[config.mk]
export PLATFORM = ihp-sg13g2
export DESIGN_NAME = outport_arbiter
export DESIGN_NICKNAME = d
export VERILOG_FILES = /design/src/rtl/outport_arbiter.sv
export SDC_FILE = /design/constraint.sdc
export NUM_CORES = 1
export LEC_CHECK = 0
export CAP_MARGIN = 20
export CORE_MARGIN = 24
export CORE_UTILIZATION = 55
export CTS_CLUSTER_SIZE = 7
export DETAILED_ROUTE_END_ITERATION = 8
export DONT_BUFFER_PORTS = 1
export PLACE_DENSITY_LB_ADDON = 0.12
export SYNTH_ARGS = -nofsm -noshare
export SYNTH_HDL_FRONTEND = slang
export SYNTH_SLANG_ARGS = --single-unit
[constraint.sdc]
create_clock -name clk -period 13.05 [get_ports clk]
set_input_delay 3.915 -clock clk [delete_from_list [all_inputs] [get_ports clk]]
set_output_delay 3.915 -clock clk [all_outputs]
set_load 0.02 [all_outputs]
[src/rtl/outport_arbiter.sv]
// outport_arbiter: wormhole output-port arbiter and crossbar-select controller.
// Ports:
//   clk, rst_ (async active-high)     clock and reset
//   req[NPORT], req_port[NPORT*PORTW] per-input flit valid and requested output
//   mcast[NPORT], tail[NPORT]         head-flit multicast flag, packet-tail flag
//   out_ready                         downstream accepts a flit this cycle
//   grt[NPORT]                        combinational one-hot grant (flit transfers)
//   sel[NPORT], vld_out               registered grant / any-grant for the crossbar
//   busy, owner[IDW]                  port locked to a packet, and its input index
//   stall                             lock-stall watchdog flag (report only)
module outport_arbiter #(
    parameter int NPORT    = 5,
    parameter int PORTW    = 3,
    parameter int PORTID   = 0,
    parameter int MC_PRIO  = 1,
    parameter int STALLMAX = 15,
    parameter int IDW      = $clog2(NPORT)
) (
    input  logic                   clk,
    input  logic                   rst_,
    input  logic [NPORT-1:0]       req,
    input  logic [NPORT*PORTW-1:0] req_port,
    input  logic [NPORT-1:0]       mcast,
    input  logic [NPORT-1:0]       tail,
    input  logic                   out_ready,
    output logic [NPORT-1:0]       grt,
    output logic [NPORT-1:0]       sel,
    output logic                   vld_out,
    output logic                   busy,
    output logic [IDW-1:0]         owner,
    output logic                   stall
);
    typedef enum logic {IDLE, LOCKED} state_t;
    state_t           state_q, state_d;
    logic [IDW-1:0]   ptr_q, ptr_d, owner_q, owner_d, win, gidx;
    logic [NPORT-1:0] match, cand, sel_q;
    logic [7:0]       cnt_q, cnt_d;
    logic             vld_q, stall_q, stall_d, found, xfer;
    always_comb begin
        for (int i = 0; i < NPORT; i++)
            match[i] = req[i] && (req_port[i*PORTW +: PORTW] == PORTW'(PORTID));
        cand = (MC_PRIO != 0 && |(match & mcast)) ? (match & mcast) : match;
        // round-robin scan starting at ptr, wrapping past NPORT-1
        found = 1'b0;
        win   = '0;
        for (int k = 0; k < NPORT; k++) begin
            if (!found && cand[(int'(ptr_q) + k) % NPORT]) begin
                found = 1'b1;
                win   = IDW'((int'(ptr_q) + k) % NPORT);
            end
        end
        gidx = (state_q == LOCKED) ? owner_q : win;
        // grant is forced low while reset is asserted, independent of the clock
        xfer = !rst_ && out_ready && ((state_q == LOCKED) ? match[owner_q] : found);
        grt  = xfer ? (NPORT'(1) << gidx) : '0;
        state_d = state_q;
        ptr_d   = ptr_q;
        owner_d = owner_q;
        if (xfer) begin
            if (tail[gidx]) begin
                state_d = IDLE;
                ptr_d   = (gidx == IDW'(NPORT - 1)) ? '0 : gidx + IDW'(1);
            end else if (state_q == IDLE) begin
                state_d = LOCKED;
                owner_d = gidx;
            end
        end
        cnt_d   = (state_q == LOCKED && !xfer) ? ((cnt_q == 8'hFF) ? cnt_q : cnt_q + 8'd1) : 8'd0;
        stall_d = cnt_d >= 8'(STALLMAX);
    end
    always_ff @(posedge clk or posedge rst_) begin
        if (rst_) begin
            state_q <= IDLE;
            ptr_q   <= '0;
            owner_q <= '0;
            sel_q   <= '0;
            vld_q   <= 1'b0;
            cnt_q   <= 8'd0;
            stall_q <= 1'b0;
        end else begin
            state_q <= state_d;
            ptr_q   <= ptr_d;
            owner_q <= owner_d;
            sel_q   <= grt;
            vld_q   <= |grt;
            cnt_q   <= cnt_d;
            stall_q <= stall_d;
        end
    end
    assign sel     = sel_q;
    assign vld_out = vld_q;
    assign busy    = (state_q == LOCKED);
    assign owner   = owner_q;
    assign stall   = stall_q;
endmodule
==> impl_metrics.toml, run 1 <==
[synthesis]
synth-compound-area-share_pct = 21.2
synth_comb_area_leader = "simple AND/OR/NAND/NOR gates"
post-synth-top-count-cell = "nor2_1"
synth_seq_cells = 22
netlist_area_sq_um = 3930
yosys.area_share.simple_pct = 39.0
synthMuxAreaShare_pct = 4.29
synth_commonest_cells = "nor2_1 (33), a21oi_1 (28), inv_1 (28)"
synth_xor_area_share_pct = 2.21
yosys_warnings = 1
synth_top_area_share_pct = 27.4
synth_cell_types = 31
syn-num-nets = 342
yosys.area.top_type = "dfrbpq_1"
seq_area_frac_synth_pct = 27.4
syn_inst = 309
synthTopCellsByArea = "dfrbpq_1 (27%), a21oi_1 (6.5%), nor2_1 (6.1%)"
synth_area_per_cell_sq_um = 12.7
ys.flop_type = "dfrbpq_1"

[timing]
fin_crit_sh_pct = 77.9
clock_skew_ps = 6.69
grt_setup_unrepaired = "no"
relSlewSlack_pct = 80.5
drv_fanout = 0
setup_viol = 0
finalHoldViolCount = 0
fmax_mhz = 98.4
period_minus_slack_ps = 10160
slew_violations = 0
tightest_slew_ps = 489
setup_tns_ps = 0

[global_route]
grt-ovfl-total = 0
grt_pass1_vias = 2254
grt_start_max_net_pins = 9
grt_pass1_wl_microns = 14100
grt.total_usage_pct = 6.77
antenna_found_initial = 0

[setup_path]
rrSetupSlack_ps = 10200
worst_path_largest_cell_delay_ps = 360
rr_startpoint = "ptr_q[1]"
worstPathCellList = "or2_1 > nor4_2 > nor4_2 > o21ai_1 > nor3_2 > nor4_2 > nand4_1 > nor4_1 > nor3_1 > nor3_1"
required_ps = 9130
worstPathMaxFanout = 7
start_kind = "input pin"
critical_path_class = "in -> out"
regToRegEndpoint = "ptr_q[2]"
reg2reg_depth = 14
cp.arrival_ps = 6250
cpMostUsedCell = "nor4_2"
cp_slowest_cell = "o21ai_1"
crit_path_end_kind = "output port"

[finish]
insertedDiodeCount = 0
fill_cells = 393
final_nets = 353
fin_util_pct = 60.3
drive_gt1_share_pct = 5.63
areaGrowthSynthToFinish_pct = 2.86

[placed_design]
gp_congestion = 0.549
dp_hpwl_microns = 7180
io_buffers = 0

[die]
nWellTaps = 0
io_pins = 49
core-area_sq_um = 6710
dieHeight_microns = 133
dieArea_sq_um = 17600
start_util_pct = 58.7
die_w_microns = 133
num_rows = 21

[cts]
clk_path_buf_depth = 2
clock-root-buffer = "buf_4"
cts_tree = "built"
ctsResizeCount = 0
hold_buffers = 0
cts_setup_buffers = 0
numCtsBuffers = 5
clkSlewWorstSetupHoldPaths_ps = 40
clock-sinks = 22
clk_latency_ps = 190
htree_levels = 2

[power_and_ir_drop]
cellPowerDensity_nw_per_um2 = 79.0
p_leak_nw = 178
ir_drop_mv = 0.501

[hold_path]
hp-start = "cnt_q[3]"
hold_class = "reg -> reg"
min_path_cells = 2
min_to = "stall"

[detailed_routing]
vias = 2254
drt-pass1-iter-count = 4
drc_errors = 0
antenna_left = 0
wire_per_inst_microns = 27.2
drt_iter0_markers = 190
wl_microns = 8710
vias_per_cell = 7.04

[flow_run]
cap_viol_max_count = 0

[outcome]
outcome = "finished, final reports clean"
[placed cells by master (no fill, tap or decap), types with 6 or more instances in the layout]
cell,netlist,final
a21o_1,6,6
a21oi_1,28,28
a221oi_1,10,10
a22oi_1,12,12
and2_1,12,12
buf_1,11,15
dfrbpq_1,22,22
inv_1,28,30
nand2_1,19,19
nand2b_1,6,6
nand3_1,12,12
nor2_1,33,33
nor3_1,14,14
nor4_1,11,11
nor4_2,7,7
o21ai_1,25,25
or2_1,10,10
or4_1,9,9
xnor2_1,6,6
[layer usage]
metal	vias up	routed length [microns]	track usage, %	part of all wire, %
Metal3	61	4240	11.5	49
Metal4	0	242	0	2.8
Metal5	-	0	0	0
Metal1	1166	-	-	-
Metal2	1027	4220	16.1	49
[metrics by stage]
stage                     hold WS [ps]  setup slack [ps]  total power, mW  cells  instance area (sq um)
after floorplan                    279              3300            0.251    309                   3930
after global placement             301              3040            0.288    313                   3960
after detailed placement           301              2960            0.288    313                   3960
after CTS                          313              2950            0.317    320                   4050
after global routing               332              2640            0.343    320                   4050
final                              310              2890            0.320    320                   4050
[cell families (layout without fill, tap and decap cells)]
logic type	Yosys count	count (layout)
AO/OA/AOI/OAI	81	81
XOR/XNOR	6	6
buffers and inverters	39	50
flip-flops	22	22
multiplexers	7	7
AND/OR/NAND/NOR	154	154
[sequential cells by signal, summed over array words and instances (netlist names)]
| signal | flops |
|---|---|
| busy | 1 |
| cnt_q | 8 |
| owner | 3 |
| ptr_q | 3 |
| sel | 5 |
| stall | 1 |
| vld_out | 1 |
[layout make-up]
class	instances	area, sq um	area share [%]
multi-input cells	248	2620	64.8
clock inverters	2	10.9	0.269
inverters	28	152	3.77
repair buffers	15	109	2.69
clock buffers	5	72.6	1.79
flip-flops and latches	22	1080	26.6
[report_power, final]
part	internal (mW)	total (mW)	switching, mW
Sequential	0.110	0.122	0.0120
Clock	0.0146	0.0293	0.0146
Combinational	0.0640	0.169	0.104
Total	0.188	0.320	0.131
[critical path: cells and delay by family]
family	cells	cell delay, ps
AO/OA/AOI/OAI	1	360
AND/OR/NAND/NOR	9	1980
[worst max path at each step]
stage | from | endpoint | slack (ps)
2_1_floorplan | req_port[5] | grt[1] | 3300
3_3_place_gp | req_port[5] | grt[0] | 3040
3_5_place_dp | req_port[5] | grt[2] | 2960
4_1_cts | req_port[5] | grt[2] | 2950
5_1_grt | req_port[14] | grt[2] | 2640
6_report | req_port[5] | grt[2] | 2890
Note: power is estimated with default switching activity, not from simulation.
==> run 2: changes to the inputs <==
Clock period 13.05 ns to 8.9 ns, I/O delays scaled along.
==> run 2 against run 1 <==
Cell area is the same. Global-route usage barely moved. Combinational power is 46% higher. First-iteration DRC count up 16%. Power is 46% higher. Non-clock buffer count unchanged. Critical endpoint unchanged. Largest cell class unchanged. Largest power group unchanged.
==> impl_metrics.toml, run 2 (synthesis results as in run 1) <==
[cts]
hold_buffers = 0
clk_latency_ps = 190
clkSlewWorstSetupHoldPaths_ps = 40
cts_setup_buffers = 0
clk_path_buf_depth = 2
numCtsBuffers = 5
htree_levels = 2
cts_tree = "built"
clock-sinks = 22
clock-root-buffer = "buf_4"
ctsResizeCount = 0

[setup_path]
cpMostUsedCell = "nor4_2"
critPathBufInv = 0
reg2reg_depth = 14
critical_path_class = "in -> out"
crit_path_end_kind = "output port"
worstPathMaxFanout = 7
rr_startpoint = "ptr_q[1]"
worst_path_largest_cell_delay_ps = 340
regToRegEndpoint = "ptr_q[1]"
required_ps = 6230
rrSetupSlack_ps = 6050
cp.arrival_ps = 4910
cp_slowest_cell = "o21ai_1"
worstPathCellList = "or2_1 > nor4_2 > nor4_2 > o21ai_1 > nor3_2 > nor4_2 > nand4_1 > nor4_1 > nor3_1 > nor3_1"
cp_top_family = "simple AND/OR/NAND/NOR gates"
start_kind = "input pin"

[detailed_routing]
metal4_length_microns = 255
wire_per_inst_microns = 26.9
vias_per_cell = 7.22
drt-pass1-iter-count = 4
dr_wl_metal3_microns = 4190
vias = 2310
wirelength_metal2_microns = 4130
drt_iter0_markers = 220
antenna_left = 0
drc_errors = 0
wl_microns = 8600

[global_route]
grt.total_usage_pct = 6.79
antenna_found_initial = 0
grt_start_max_net_pins = 9
grt_pass1_vias = 2241
grt-ovfl-total = 0
grt_pass1_wl_microns = 14100

[power_and_ir_drop]
cellPowerDensity_nw_per_um2 = 116
ir_drop_mv = 1.09
p_leak_nw = 180
total_power_mw = 0.467
internal_power_mw = 0.276
clkPwrFrac_pct = 9.0
pwr-share-comb_pct = 52.7
power_frac_seq_pct = 38.3
swShare_pct = 40.8
power.switching_mw = 0.191

[timing]
fmax_mhz = 132
relSlewSlack_pct = 82.1
fin_crit_sh_pct = 85.1
grt_setup_unrepaired = "no"
fin_ws_ps = 1320
finalHoldViolCount = 0
tightest_slew_ps = 450
drv_fanout = 0
setup_tns_ps = 0
slew_violations = 0
setup_viol = 0
period_minus_slack_ps = 7580
clock_skew_ps = 1.52

[finish]
areaGrowthSynthToFinish_pct = 2.86
final_nets = 353
drive_gt1_share_pct = 5.63
mostFrequentLayoutCell = "nor2_1"
largest_reg_flops = 8
regMostFlops = "cnt_q"
insertedDiodeCount = 0
final_cell_mix = "nor2_1 (33), inv_1 (30), a21oi_1 (28), o21ai_1 (25), dfrbpq_1 (22)"
fin_cells = 320
fin_util_pct = 60.3

[flow_run]
cap_viol_max_count = 0

[die]
die_w_microns = 133
io_pins = 49
nWellTaps = 0
dieArea_sq_um = 17600
core-area_sq_um = 6710
start_util_pct = 58.7
dieHeight_microns = 133
num_rows = 21

[outcome]
outcome = "finished, final reports clean"

[hold_path]
hold_class = "reg -> reg"
min_to = "stall"
hp-start = "cnt_q[3]"
min_path_cells = 2

[placed_design]
placed_cells_incl_taps = 313
io_buffers = 0
dp_hpwl_microns = 7110
gp_congestion = 0.549
pre_cts_slack_ps = 1330
-- run 2: cell type report --
cell class / count / area (sq um)
Clock buffer: 5 / 72.6
Clock inverter: 2 / 10.9
Fill cell: 381 / 2660
Inverter: 28 / 152
Multi-Input combinational cell: 248 / 2620
Sequential cell: 22 / 1080
Timing Repair Buffer: 15 / 109
-- run 2: metal layers --
metal	share of wire, %	global-route usage (%)	up-vias
Metal2	48	16.0	1062
Metal5	0.34	0	-
Metal3	49	11.6	78
Metal1	-	-	1166
Metal4	3.0	0	4
-- run 2: stage by stage --
stage               instance area [sq um]  hold slack, ps
finish                               4050             318
detailed placement                   3960             301
CTS                                  4050             322
global route                         4050             337
global placement                     3960             301
floorplan                            3930             279
-- run 2: how the worst max path moves through the flow --
stage | cells past startpoint | slack (ps) | startpoint | endpoint
floorplan | 13 | 1640 | req_port[5] | grt[1]
global placement | 11 | 1380 | req_port[5] | grt[0]
detailed placement | 10 | 1330 | req_port[14] | grt[2]
CTS | 10 | 1330 | req_port[14] | grt[2]
global route | 10 | 980 | req_port[14] | grt[2]
finish | 10 | 1320 | req_port[5] | grt[2]
-- run 2: power by group through the flow --
stage / Combinational (mW) / Clock [mW] / Sequential [mW]
after floorplan: 0.194 / 0 / 0.174
after global placement: 0.241 / 0 / 0.181
after detailed placement: 0.240 / 0 / 0.181
after CTS: 0.241 / 0.0431 / 0.179
after global routing: 0.274 / 0.0469 / 0.181
final: 0.246 / 0.0419 / 0.179
-- run 2: worst min-delay path, stage by stage, from the launching register on --
cell	delay, ps
dfrbpq_1	180
nand3_1	50
a21oi_1	50
==> run 3: changes to the inputs <==
Settings changed: RECOVER_POWER set to 100.
==> run 3 against run 2 <==
Core utilization is 0.38 points lower. Global-route usage did not move. Count of clock-buffer cells in the layout is the same. Combinational power about the same. Die area is the same. Register-to-register slack worse by 130 ps. Cell area down 0.63%. First-iteration DRC count up 6.8%. Worst setup slack worse by 340 ps. Largest cell class unchanged. Largest power group unchanged. Sequential power about the same. Critical endpoint unchanged. Non-clock buffer count unchanged.
==> impl_metrics.toml, run 3 (synthesis results as in run 1) <==
[finish]
fill_cells = 386
regMostFlops = "cnt_q"
areaGrowthSynthToFinish_pct = 2.21
final_cell_mix = "nor2_1 (34), inv_1 (30), a21oi_1 (28), o21ai_1 (25), dfrbpq_1 (22)"
seq_area_sq_um = 1080
multiInputGateArea_sq_um = 2600
largest_reg_flops = 8
insertedDiodeCount = 0
drive_gt1_share_pct = 4.69
final_nets = 353
mostFrequentLayoutCell = "nor2_1"
fin_area_sq_um = 4020

[die]
die_w_microns = 133
num_rows = 21
dieHeight_microns = 133
start_util_pct = 58.7
nWellTaps = 0
io_pins = 49
dieArea_sq_um = 17600
core-area_sq_um = 6710

[global_route]
grt_util_metal3_pct = 11.6
grt_start_max_net_pins = 9
grt-ovfl-total = 0
busiest_layer = "Metal2"
grt.metal2_usage_pct = 16.0
grt.total_usage_pct = 6.79
grt_pass1_wl_microns = 14100
use_metal4_pct = 0
grt_pass1_vias = 2241
antenna_found_initial = 0

[setup_path]
crit_path_start = "req_port[14]"
required_ps = 6230
rr_startpoint = "ptr_q[1]"
critical_path_class = "in -> out"
cpMostUsedCell = "nor4_1"
start_kind = "input pin"
cp.arrival_ps = 5240
worstPathMaxFanout = 7
crit_path_end_kind = "output port"
endpoint = "grt[2]"
worst_path_largest_cell_delay_ps = 450
cp_slowest_cell = "nor4_1"
critPathBufInv = 0
reg2reg_depth = 14
cp_num_cells = 10
regToRegEndpoint = "ptr_q[1]"
worstPathCellList = "or2_1 > nor4_1 > nor4_1 > o21ai_1 > nor2_1 > nor4_1 > nand4_1 > nor4_1 > nor3_1 > nor3_1"
cp_top_family = "simple AND/OR/NAND/NOR gates"
rrSetupSlack_ps = 5920

[cts]
cts_setup_buffers = 0
clock-root-buffer = "buf_4"
numCtsBuffers = 5
hold_buffers = 0
cts_tree = "built"
clkSlewWorstSetupHoldPaths_ps = 40
ctsResizeCount = 0
htree_levels = 2
clock-sinks = 22
clk_latency_ps = 190
clk_path_buf_depth = 2

[detailed_routing]
antenna_left = 0
wire_per_inst_microns = 26.9
wl_microns = 8600
vias_per_cell = 7.19
drt-pass1-iter-count = 4
drc_errors = 0
vias = 2302
drt_iter0_markers = 235

[timing]
fin_crit_sh_pct = 88.9
clock_skew_ps = 1.53
period_minus_slack_ps = 7910
fin_ws_ps = 989
grt_setup_unrepaired = "no"
slew_violations = 0
fmax_mhz = 126
finalHoldWorstSlack_ps = 319
relSlewSlack_pct = 77.1
drv_fanout = 0
tightest_slew_ps = 574
setup_viol = 0
setup_tns_ps = 0
finalHoldViolCount = 0

[placed_design]
gp_congestion = 0.549
postPlaceCellArea_sq_um = 3960
dp_hpwl_microns = 7110
pre_cts_slack_ps = 1330
io_buffers = 0

[flow_run]
cap_viol_max_count = 0

[power_and_ir_drop]
ir_drop_mv = 1.09
total_power_mw = 0.466
p_leak_nw = 181
cellPowerDensity_nw_per_um2 = 116

[hold_path]
hold_class = "reg -> reg"
min_path_cells = 2

[outcome]
outcome = "finished, final reports clean"
[run 3: cell count changes in the layout (fill, tap and decap cells not counted)]
cell / change
nor2_2: -1
nor2_1: +1
nor4_1: +2
nor4_2: -2
[run 3: per-layer routing]
metal	wire length (microns)	part of all wire, %
Metal4	290	3.4
Metal2	4100	48
Metal5	0	0
Metal3	4210	49
[run 3: worst min-delay path by stage]
stage / start / endpoint / slack (ps)
2_1_floorplan: cnt_q[7] / cnt_q[7] / 280
3_3_place_gp: cnt_q[3] / stall / 300
3_5_place_dp: cnt_q[3] / stall / 300
4_1_cts: cnt_q[7] / cnt_q[7] / 320
5_1_grt: cnt_q[7] / cnt_q[7] / 340
6_report: cnt_q[3] / stall / 320
[run 3: layout make-up]
class | count | area share (%)
multi-input combinational | 248 | 64.6
sequential | 22 | 26.8
inverter | 28 | 3.79
timing repair buffer | 15 | 2.71
clock buffer | 5 | 1.81
clock inverter | 2 | 0.271
[run 3: worst register-to-register path: cells and delay by family, from the launching register on]
family	cells	stage delay [ps]
mux	1	230
simple gates	6	1030
flops	1	290
compound gates	5	910
buf+inv	2	410
[run 3: report_power, final]
group	internal (mW)	switching, mW	total, mW
sequential	0.161	0.0180	0.179
combinational	0.0937	0.152	0.245
clock	0.0213	0.0204	0.0419
total	0.276	0.190	0.466
[run 3: per-stage QoR]
stage / util (%) / std cells
floorplan: - / 309
global placement: 59.1 / 313
detailed placement: 59.1 / 313
CTS: 60.3 / 320
global route: 60.0 / 320
finish: 60.0 / 320
